--- src/rtl/cpu_types_pkg.sv ---
// Shared CPU pipeline types: forward-select encoding, shadow stage record,
// hazard FSM states and a register-write match helper.
package cpu_types_pkg;

  localparam int REG_W = 5;

  typedef logic [REG_W-1:0] regbits_t;

  // Operand mux select; the 1xx codes are never produced.
  typedef enum logic [2:0] {
    FWD_RF         = 3'b000,
    FWD_EXMEM_ALU  = 3'b001,
    FWD_WB         = 3'b010,
    FWD_EXMEM_UP16 = 3'b011
  } fwd_sel_t;

  typedef struct packed {
    logic     valid;
    regbits_t rs;
    regbits_t rt;
    logic     use_rs;
    logic     use_rt;
    regbits_t wsel;
    logic     regwen;
    logic     memread;
    logic     lui;
  } shadow_stage_t;

  typedef enum logic {
    RUN     = 1'b0,
    STALLED = 1'b1
  } hzd_state_t;

  localparam shadow_stage_t BUBBLE = '0;

  // True when the stage will write register r; r0 is never a forwarding source.
  function automatic logic stage_writes(input shadow_stage_t s, input regbits_t r);
    return s.valid && s.regwen && (s.wsel != '0) && (s.wsel == r);
  endfunction

endpackage

--- src/rtl/fwd_sel_logic.sv ---
// Forward-select match and priority for one EX operand (MEM over WB).
module fwd_sel_logic
  import cpu_types_pkg::*;
(
  input  logic          ex_valid_i,
  input  logic          ex_use_i,
  input  regbits_t      ex_src_i,
  input  shadow_stage_t mem_i,
  input  shadow_stage_t wb_i,
  output fwd_sel_t      sel_o
);

  // Youngest producer wins; LUI in MEM supplies its upper16 value.
  always_comb begin
    sel_o = FWD_RF;
    if (ex_valid_i && ex_use_i) begin
      if (stage_writes(mem_i, ex_src_i)) begin
        sel_o = mem_i.lui ? FWD_EXMEM_UP16 : FWD_EXMEM_ALU;
      end else if (stage_writes(wb_i, ex_src_i)) begin
        sel_o = FWD_WB;
      end
    end
  end

endmodule

--- src/rtl/fwd_hazard_ctrl.sv ---
// EX-stage forwarding control and load-use stall generation. Keeps a shadow
// of EX/MEM/WB destination info advancing with the pipeline enable.
// Handshake: none; pipe_en is a global advance strobe, every register holds
// while it is low, and stall is combinational so it meets the consumer in decode.
module fwd_hazard_ctrl
  import cpu_types_pkg::*;
#(
  parameter int REGBITS = 5,
  parameter int CNTW    = 32
) (
  input  logic               CLK,
  input  logic               RST,
  input  logic               pipe_en,
  input  logic               flush,
  input  logic               dec_valid,
  input  logic [REGBITS-1:0] dec_rs,
  input  logic [REGBITS-1:0] dec_rt,
  input  logic               dec_use_rs,
  input  logic               dec_use_rt,
  input  logic [REGBITS-1:0] dec_wsel,
  input  logic               dec_regwen,
  input  logic               dec_memread,
  input  logic               dec_lui,
  output logic [2:0]         forwarda,
  output logic [2:0]         forwardb,
  output logic               stall,
  output logic [CNTW-1:0]    stall_count,
  output hzd_state_t         dbg_state
);

  shadow_stage_t ex_q, mem_q, wb_q, ex_d;
  hzd_state_t    state_q;
  logic [CNTW-1:0] cnt_q;
  logic          hazard;
  fwd_sel_t      sel_a, sel_b;

  // Next EX entry: the decode instruction, or a bubble when stalled/flushed.
  always_comb begin
    ex_d = BUBBLE;
    if (dec_valid && !stall && !flush) begin
      ex_d.valid   = 1'b1;
      ex_d.rs      = dec_rs;
      ex_d.rt      = dec_rt;
      ex_d.use_rs  = dec_use_rs;
      ex_d.use_rt  = dec_use_rt;
      ex_d.wsel    = dec_wsel;
      ex_d.regwen  = dec_regwen;
      ex_d.memread = dec_memread;
      ex_d.lui     = dec_lui;
    end
  end

  // Load in EX whose destination is read by the instruction in decode.
  always_comb begin
    hazard = dec_valid && ex_q.valid && ex_q.memread && (ex_q.wsel != '0) &&
             ((dec_use_rs && (dec_rs == ex_q.wsel)) ||
              (dec_use_rt && (dec_rt == ex_q.wsel)));
  end

  // Flush beats a hazard; after one stall cycle the load sits in MEM.
  assign stall = (state_q == RUN) && hazard && !flush;

  // Shadow pipeline advances only with the global enable.
  always_ff @(posedge CLK) begin
    if (RST) begin
      ex_q  <= BUBBLE;
      mem_q <= BUBBLE;
      wb_q  <= BUBBLE;
    end else if (pipe_en) begin
      wb_q  <= mem_q;
      mem_q <= ex_q;
      ex_q  <= ex_d;
    end
  end

  // Hazard FSM: one STALLED cycle per inserted bubble.
  always_ff @(posedge CLK) begin
    if (RST) begin
      state_q <= RUN;
    end else if (pipe_en) begin
      case (state_q)
        RUN:     if (stall) state_q <= STALLED;
        STALLED: state_q <= RUN;
        default: state_q <= RUN;
      endcase
    end
  end

  // Count load-use stall cycles that actually took effect; wraps naturally.
  always_ff @(posedge CLK) begin
    if (RST) begin
      cnt_q <= '0;
    end else if (pipe_en && stall) begin
      cnt_q <= cnt_q + 1'b1;
    end
  end

  fwd_sel_logic u_sel_a (
    .ex_valid_i (ex_q.valid),
    .ex_use_i   (ex_q.use_rs),
    .ex_src_i   (ex_q.rs),
    .mem_i      (mem_q),
    .wb_i       (wb_q),
    .sel_o      (sel_a)
  );

  fwd_sel_logic u_sel_b (
    .ex_valid_i (ex_q.valid),
    .ex_use_i   (ex_q.use_rt),
    .ex_src_i   (ex_q.rt),
    .mem_i      (mem_q),
    .wb_i       (wb_q),
    .sel_o      (sel_b)
  );

  assign forwarda    = sel_a;
  assign forwardb    = sel_b;
  assign stall_count = cnt_q;
  assign dbg_state   = state_q;

endmodule

--- config.mk ---
export PLATFORM = ihp-sg13g2
export DESIGN_NAME = fwd_hazard_ctrl
export DESIGN_NICKNAME = d
export VERILOG_FILES = /design/src/rtl/cpu_types_pkg.sv /design/src/rtl/fwd_sel_logic.sv /design/src/rtl/fwd_hazard_ctrl.sv
export SDC_FILE = /design/constraint.sdc
export NUM_CORES = 1
export LEC_CHECK = 0
export BUFFER_PORTS_ARGS = -buffer_cell sg13g2_buf_2
export CORE_MARGIN = 20
export CORE_UTILIZATION = 40
export DETAILED_ROUTE_END_ITERATION = 8
export SLEW_MARGIN = 20
export SYNTH_ARGS = -nofsm -noshare
export SYNTH_HDL_FRONTEND = slang
export SYNTH_HIERARCHICAL = 1
export SYNTH_SLANG_ARGS = --single-unit
--- constraint.sdc ---
create_clock -name CLK -period 1.1 [get_ports CLK]
set_input_delay 0.11 -clock CLK [delete_from_list [all_inputs] [get_ports CLK]]
set_output_delay 0.11 -clock CLK [all_outputs]
set_load 0.02 [all_outputs]
==> results of run 1 <==
[worst max path at each step]
stage	start	endpoint	slack, ns
after floorplan	stall_count[0]	stall_count[19]	-0.14
after global placement	ex_q[5]	stall_count[15]	-0.17
after detailed placement	ex_q[4]	stall_count[30]	-0.23
after CTS	ex_q[6]	stall	-0.33
after global routing	ex_q[3]	stall	-0.39
final	ex_q[7]	ex_q[15]	-0.31
[routing by layer]
| metal | global-route usage, % | up-vias | wire length (µm) |
|---|---|---|---|
| Metal2 | 19.0 | 1696 | 9160 |
| Metal1 | - | 2099 | - |
| Metal5 | 0 | - | 0 |
| Metal4 | 0 | 0 | 338 |
| Metal3 | 10.4 | 56 | 6560 |
[power by group through the flow]
stage / sequential, mW / combinational, mW / clock (mW)
4_1_cts: 3.44 / 0.324 / 1.98
2_1_floorplan: 3.47 / 0.169 / 0
6_report: 3.44 / 0.345 / 1.94
3_3_place_gp: 3.48 / 0.273 / 0
5_1_grt: 3.44 / 0.380 / 2.08
3_5_place_dp: 3.48 / 0.279 / 0
[area by class of cell]
class / count / area [µm²]
sequential: 69 / 3430
clock inverter: 11 / 59.9
inverter: 9 / 49.0
tie: 71 / 515
clock buffer: 21 / 421
multi-input combinational: 349 / 3860
timing repair buffer: 214 / 2300
fill: 988 / 7330
[layout by cell type (no fill, tap or decap), types with 24 or more instances in the layout]
| cell | n |
|---|---|
| buf_1 | 113 |
| tiehi | 69 |
| nand2_1 | 65 |
| buf_2 | 64 |
| nor2_1 | 40 |
| dfrbpq_1 | 39 |
| buf_8 | 37 |
| mux2_1 | 32 |
| dfrbpq_2 | 30 |
| nor2b_1 | 27 |
| nor3_2 | 25 |
| o21ai_1 | 25 |
| nand2b_1 | 24 |
[sequential cells by signal (all words and copies together), names as in the netlist]
register	count
dbg_state	1
ex_q	21
wb_q	7
stall_count	32
mem_q	8
[repair_timing]
action,CTS,global route
hold buffers,11,0
endpoints found under the hold margin,11,0
resized for setup,38,26
pin swaps,21,23
setup endpoints to repair,59,59
setup buffers,20,8
[metrics by stage]
stage               worst slack (ns)  std cells  instance area, µm²  setup TNS (ns)  power (mW)
finish                        -0.311        744               10600          -14.79        5.73
global route                  -0.395        744               10600          -19.17        5.91
CTS                           -0.325        737               10400          -12.70        5.75
detailed placement            -0.229        676                9340          -10.22        3.76
global placement              -0.167        674                9330           -7.91        3.75
floorplan                     -0.137        535                8130           -2.43        3.64
[worst min-delay path, stage by stage]
cell      delay, ns
buf_2          0.07
buf_1          0.06
nand2b_1       0.04
o21ai_1        0.05
==> run_results.csv, run 1 <==
group,metric,value,unit
critical_path,path_depth,11,
outcome,violations,"max-fanout violations, negative setup slack",
timing,finalSetupViolCount,59,
timing,rsz0062_at_grt,"true",
timing,tightest_slew,0.220,ns
clock_tree,cts_buffers,17,
critical_path,path_class,"reg -> reg",
final_layout,diodes,0,
drt,drtAntennaViolNets,0,
pwr,clkPwrFrac,33.9,%
grt,grt_usage,7.09,%
grt,grt_max_degree,17,
clock_tree,root_buffer,"buf_4",
critical_path,worstSetupEndpointType,"register",
clock_tree,clock_path_buffers,2,
hold_path,hold_class,"in -> reg",
pwr,irDropWorstVdd,0.00937,V
outcome,status,"finished with violations",
pwr,p_per_area,539,nW/µm²
job,cap_viol_max_count,0,
die,start_util,41.2,%
die,fp-row-count,35,
grt,grt_overflow,0,
drt,drcViolationCount,0,
synthesis,netlist_instances,467,
critical_path,cp_cell_sequence,"xor2_1 > nor4_2 > a22oi_1 > buf_4 > buf_1 > buf_8 > buf_8 > o21ai_1 > buf_8 > buf_8 > o21ai_1",
clock_tree,cts_tree,"done",
critical_path,path_delay_family,"buffers and inverters",
clock_tree,h-tree-depth,4,
die,dieHeight,176,µm
placement,dp_hpwl,12100,µm
critical_path,cpMaxStageDelayCell,"dfrbpq_2",
drt,first_pass_iters,4,
critical_path,worst-endpoint-arrival,1.63,ns
critical_path,r2r_setup_slack,-0.31,ns
synthesis,mappedNetlistArea,7400,µm²
pwr,internal_power,4.76,mW
hold_path,holdPathStages,4,
critical_path,worstRegToRegCells,11,
timing,fin_worst_skew,0.00474,ns
drt,wire_per_inst,21.6,µm
die,die_w,176,µm
pwr,switching_power,0.964,mW
synthesis,ys_warn_count,5,
pwr,p_leak,519,nW
die,tap_cells,0,
critical_path,path_max_fanout,8,
timing,slew_violations,0,
hold_path,min-delay-start,"dec_rt[0]",
drt,routed_wl,16100,µm
critical_path,reg2reg_to,"ex_q[15]",
timing,finalCriticalPeriod,1.41,ns
critical_path,critPathRequiredTime,1.32,ns
clock_tree,clk_pin_slew_worst_paths,0.03,ns
timing,fmax,709,MHz
final_layout,area_growth,43.7,%
final_layout,nNetsFinal,756,
timing,fanout_violations,1,
die,pin_count,65,
critical_path,worst-path-buf-inv,6,
timing,layout_setup_ws,-0.311,ns
timing,slew_headroom,91.2,%
critical_path,slowest_delay,0.20,ns
pwr,swShare,16.8,%
die,dieArea,31000,µm²
hold_path,whs_endpoint,"ex_q[10]",
critical_path,worstReg2RegStart,"ex_q[7]",
final_layout,post-route-util,59.2,%
clock_tree,cts_sinks,69,
grt,grt_pass1_wl,25100,µm
clock_tree,clk_latency,0.34,ns
critical_path,crit_top_cell,"buf_8",
grt,antenna_found_initial,0,
final_layout,drive_gt1_share,24.9,%
synthesis,syn_area_per_cell,15.9,µm²
critical_path,startpoint_type,"register",
timing,period_share,128,%
placement,gp_congestion,0.493,
drt,first_iter_violations,171,
timing,final_hold_viol_count,0,
pwr,seqPwrFrac,60.1,%
grt,grt_pass1_vias,3976,
placement,io_buffers,62,
drt,vias_per_cell,5.18,
pwr,comb_power_share,6.0,%
drt,vias,3851,
timing,hold_slack,0.0283,ns
die,coreArea,18000,µm²
(Power assumes the default switching activity.)
==> run 2: changes to the inputs <==
CELL_PAD_IN_SITES_DETAIL_PLACEMENT = 1   (was not set)
CELL_PAD_IN_SITES_GLOBAL_PLACEMENT = 1   (was not set)
HOLD_SLACK_MARGIN = 0.15   (was not set)
PLACE_DENSITY_LB_ADDON = 0.1   (was not set)
==> run_results.csv, run 2 (synthesis gave the netlist of run 1 again) <==
group,metric,value,unit
final_layout,multi_input_comb_area,3830,µm²
critical_path,worst-path-buf-inv,4,
drt,routed_wl,18100,µm
final_layout,largest_register_ffs,32,
drt,wire_per_inst,23.9,µm
die,dieArea,31000,µm²
timing,rsz0062_at_grt,"true",
critical_path,reg2reg_to,"stall_count[3]",
die,pin_count,65,
final_layout,seq_area,3430,µm²
pwr,p_leak,444,nW
final_layout,final_common_cell,"buf_1",
die,fp-row-count,35,
clock_tree,cts_tree,"done",
critical_path,path_class,"reg -> out",
clock_tree,cts_buffers,17,
clock_tree,root_buffer,"buf_4",
critical_path,cpMaxStageDelayCell,"dfrbpq_2",
die,tap_cells,0,
grt,grt_overflow,0,
critical_path,cp_cell_sequence,"xor2_1 > nor4_2 > a22oi_1 > buf_4 > buf_16 > buf_8 > nor2_2 > buf_8",
timing,tightest_slew,0.219,ns
critical_path,worstRegToRegCells,10,
timing,slew_headroom,91.3,%
placement,dp_hpwl,13500,µm
hold_path,holdPathStages,5,
final_layout,nNetsFinal,769,
hold_path,whs_endpoint,"stall_count[5]",
drt,first_pass_iters,4,
critical_path,worstReg2RegStart,"ex_q[7]",
timing,fin_setup_tns,-14.31,ns
timing,finalSetupViolCount,59,
die,die_w,176,µm
drt,vias,3952,
die,start_util,41.2,%
critical_path,crit_top_cell,"buf_8",
pwr,p_per_area,541,nW/µm²
final_layout,area_growth,44.0,%
clock_tree,cts_sinks,69,
clock_tree,clock_path_buffers,2,
pwr,total_power,5.76,mW
critical_path,critPathRequiredTime,0.99,ns
pwr,irDropWorstVdd,0.00939,V
final_layout,drive_gt1_share,24.6,%
placement,io_buffers,62,
critical_path,worst-endpoint-arrival,1.31,ns
clock_tree,h-tree-depth,4,
final_layout,layout_common_cells,"111 x buf_1, 71 x buf_2, 69 x tiehi",
drt,drtAntennaViolNets,0,
critical_path,slowest_delay,0.21,ns
final_layout,num-fill-cells,1232,
timing,period_share,129,%
critical_path,r2r_setup_slack,-0.30,ns
timing,fmax,706,MHz
grt,grt_pass1_vias,4253,
job,cap_viol_max_count,0,
timing,fin_worst_skew,0.00714,ns
die,dieHeight,176,µm
clock_tree,clk_latency,0.34,ns
hold_path,hold_class,"in -> reg",
grt,grt_usage,7.95,%
outcome,status,"finished with violations",
die,coreArea,18000,µm²
grt,antenna_found_initial,0,
clock_tree,clk_pin_slew_worst_paths,0.03,ns
drt,drcViolationCount,0,
critical_path,path_max_fanout,5,
timing,finalCriticalPeriod,1.42,ns
hold_path,min-delay-start,"pipe_en",
critical_path,path_delay_family,"buffers and inverters",
timing,final_hold_viol_count,0,
timing,layout_setup_ws,-0.317,ns
timing,fanout_violations,1,
placement,gp_congestion,0.514,
timing,slew_violations,0,
grt,grt_max_degree,17,
drt,first_iter_violations,184,
drt,vias_per_cell,5.22,
critical_path,startpoint_type,"register",
final_layout,diodes,0,
grt,grt_pass1_wl,28200,µm
outcome,violations,"max-fanout violations, negative setup slack",
critical_path,worstSetupEndpointType,"output port",
## run 2: cell count changes in the layout (fill, tap and decap cells not counted), sizes merged
cell | before | now
buf | 224 | 227
dlygate4sd3 | 11 | 21
## run 2: worst max path at each step
stage,from,to,slack (ns),cells past startpoint
after floorplan,stall_count[0],stall_count[19],-0.14,7
after global placement,pipe_en,stall_count[21],-0.17,8
after detailed placement,ex_q[4],stall_count[17],-0.23,7
after CTS,ex_q[7],stall,-0.33,8
after global routing,ex_q[5],stall,-0.41,9
final,ex_q[7],stall,-0.32,8
## run 2: what timing repair did
item | 4_1_cts | 5_1_grt
setup buffers | 15 | 9
pin swaps | 11 | 25
resized for setup | 34 | 12
hold endpoints to repair | 25 | 0
setup endpoints to repair | 59 | 59
hold buffers | 21 | 0
## run 2: worst min-delay path: stages
cell	delay, ns
buf_2	0.07
buf_1	0.11
nand2_1	0.08
nor4_2	0.06
mux2_1	0.11
## run 2: report_power, final
part / total [mW] / internal (mW) / switching (mW)
combinational: 0.363 / 0.179 / 0.185
sequential: 3.44 / 3.43 / 0.0162
clock: 1.96 / 1.17 / 0.790
total: 5.76 / 4.77 / 0.991
## run 2: stage by stage
step | cells | setup WS [ns] | hold WS [ns] | util [%] | area, µm²
after global routing | 757 | -0.409 | 0.238 | 59.3 | 10700
after detailed placement | 680 | -0.235 | 0.284 | 52.0 | 9350
after floorplan | 535 | -0.137 | 0.219 | - | 8130
after CTS | 748 | -0.330 | 0.234 | 58.4 | 10500
after global placement | 679 | -0.171 | 0.282 | 52.0 | 9340
final | 757 | -0.317 | 0.232 | 59.3 | 10700
## run 2: metal layers
metal   up-vias  wire, µm  part of all wire [%]  GRT usage [%]
Metal1     2119         -                     -              -
Metal2     1783     10500                    58           21.3
Metal3       50      7400                    41           11.6
Metal4        0       167                  0.92              0
Metal5        -         0                     0              0
## run 2: area by class of cell
type / count / area share (%)
clock buffer: 21 / 3.95
timing repair buffer: 227 / 22.1
sequential: 69 / 32.2
inverter: 9 / 0.459
tie: 71 / 4.83
multi-input combinational: 349 / 35.9
clock inverter: 11 / 0.562
==> run 3: changes to the inputs <==
ABC_AREA = 1   (was not set)
CORE_UTILIZATION = 38   (was 40)
==> run_results.csv, run 3 <==
group,metric,value,unit
synthesis,mappedNetlistArea,6710,µm²
clock_tree,clk_latency,0.34,ns
grt,gr-usage-metal4,0,%
critical_path,cpMaxStageDelayCell,"dfrbpq_2",
outcome,status,"finished with violations",
pwr,irDropWorstVdd,0.0148,V
synthesis,syn_area_per_cell,14.6,µm²
clock_tree,root_buffer,"buf_4",
synthesis,netlist_instances,461,
job,cap_viol_max_count,0,
hold_path,hold_class,"in -> reg",
drt,wire_per_inst,22.8,µm
grt,antenna_found_initial,0,
final_layout,final_common_cell,"buf_1",
timing,finalSetupViolCount,58,
critical_path,worst-path-buf-inv,2,
synthesis,ys_warn_count,5,
grt,use_metal3,10.7,%
die,dieHeight,173,µm
clock_tree,cts_sinks,69,
timing,period_share,167,%
drt,drcViolationCount,0,
final_layout,drive_gt1_share,30.9,%
final_layout,post-route-util,59.4,%
placement,dp_hpwl,13000,µm
grt,grt_overflow,0,
drt,first_iter_violations,163,
timing,tightest_slew,0.213,ns
critical_path,worstSetupEndpointType,"register",
die,pin_count,65,
timing,final_hold_viol_count,0,
critical_path,path_delay_family,"simple AND/OR/NAND/NOR gates",
drt,first_pass_iters,4,
die,tap_cells,0,
pwr,p_per_area,571,nW/µm²
placement,io_buffers,62,
critical_path,startpoint_type,"register",
die,die_w,173,µm
grt,grt_max_degree,17,
clock_tree,h-tree-depth,4,
clock_tree,cts_tree,"done",
critical_path,cp_cell_sequence,"xnor2_1 > nand2_2 > nor2b_1 > nand2_1 > nand2_2 > nand3_1 > nor3_2 > nand3_1 > nor3_2 > nand3_1 > buf_4 > nor3_2 > buf_1 > nand4_1 > nand2_1 > nor2b_1",
final_layout,area_growth,50.5,%
timing,fin_setup_tns,-23.93,ns
critical_path,critPathRequiredTime,1.32,ns
outcome,violations,"max-fanout violations, negative setup slack",
grt,grt_usage,7.93,%
timing,slew_headroom,91.5,%
timing,slew_violations,0,
critical_path,slowest_delay,0.21,ns
clock_tree,cts_buffers,17,
drt,routed_wl,17500,µm
grt,grt_pass1_wl,27200,µm
timing,rsz0062_at_grt,"true",
pwr,p_leak,409,nW
timing,fmax,543,MHz
final_layout,diodes,0,
drt,drtAntennaViolNets,0,
final_layout,nNetsFinal,784,
drt,vias,3891,
critical_path,path_max_fanout,4,
die,dieArea,29900,µm²
grt,top_usage_layer,"Metal2",
die,start_util,39.4,%
placement,gp_congestion,0.496,
die,coreArea,17000,µm²
die,fp-row-count,34,
grt,grt_pass1_vias,4189,
timing,fanout_violations,1,
timing,finalCriticalPeriod,1.84,ns
timing,layout_setup_ws,-0.741,ns
critical_path,worst-endpoint-arrival,2.07,ns
final_layout,layout_common_cells,"125 x buf_1, 73 x buf_2, 69 x tiehi",
critical_path,path_class,"reg -> reg",
drt,vias_per_cell,5.07,
clock_tree,clk_pin_slew_worst_paths,0.03,ns
timing,fin_worst_skew,0.00600,ns
clock_tree,clock_path_buffers,2,
final_layout,largest_register_ffs,32,
grt,grt_use_metal2,22.4,%
-- run 3: metrics by stage --
| stage | area [µm²] | power, mW | hold WS, ns | cells | worst slack (ns) |
|---|---|---|---|---|---|
| 6_report | 10100 | 5.77 | 0.202 | 768 | -0.741 |
| 4_1_cts | 9770 | 5.75 | 0.152 | 758 | -0.702 |
| 3_5_place_dp | 8530 | 3.82 | 0.286 | 684 | -0.735 |
| 5_1_grt | 10100 | 5.94 | 0.201 | 768 | -0.949 |
| 3_3_place_gp | 8520 | 3.81 | 0.277 | 683 | -0.693 |
| 2_1_floorplan | 7250 | 3.70 | 0.234 | 529 | -0.593 |
-- run 3: area by class of cell --
cell class | count | area (µm²)
clock buffer | 17 | 392
clock inverter | 11 | 59.9
fill | 1219 | 6920
sequential | 69 | 3420
timing repair buffer | 237 | 2290
inverter | 62 | 397
tie | 71 | 515
multi-input combinational | 301 | 3030
-- run 3: worst reg2reg max path: stages (launching register included) --
cell and delay, ns:
dfrbpq_2 0.21, xnor2_1 0.11, nand2_2 0.07, nor2b_1 0.06
nand2_1 0.08, nand2_2 0.05, nand3_1 0.13, nor3_2 0.15
nand3_1 0.14, nor3_2 0.10, nand3_1 0.09, buf_4 0.10
nor3_2 0.15, buf_1 0.12, nand4_1 0.09, nand2_1 0.06
nor2b_1 0.03
-- run 3: power breakdown --
group / switching (mW) / total (mW) / internal, mW
clock network: 0.750 / 1.88 / 1.13
logic: 0.204 / 0.391 / 0.187
registers: 0.0419 / 3.50 / 3.46
-- run 3: final timing paths --
| path | startpoint | end | slack (ns) | cells after the start |
|---|---|---|---|---|
| max | ex_q[3] | stall_count[29] | -0.74 | 16 |
| min | pipe_en | dbg_state | 0.20 | 5 |
| min reg2reg | stall_count[31] | stall_count[31] | 0.29 | 1 |
| max reg2reg | ex_q[3] | stall_count[29] | -0.74 | 16 |
-- run 3: timing repair --
action,CTS,global route
hold buffers,24,1
gates resized for setup,54,57
setup endpoints to repair,57,59
setup buffers,31,69
hold endpoints to repair,33,1
pin swaps,15,27
-- run 3: per-layer routing --
layer   up-vias  routed length (µm)
Metal5        -                   4
Metal4        6                 278
Metal3       60                6480
Metal2     1761               10800
Metal1     2064                   -
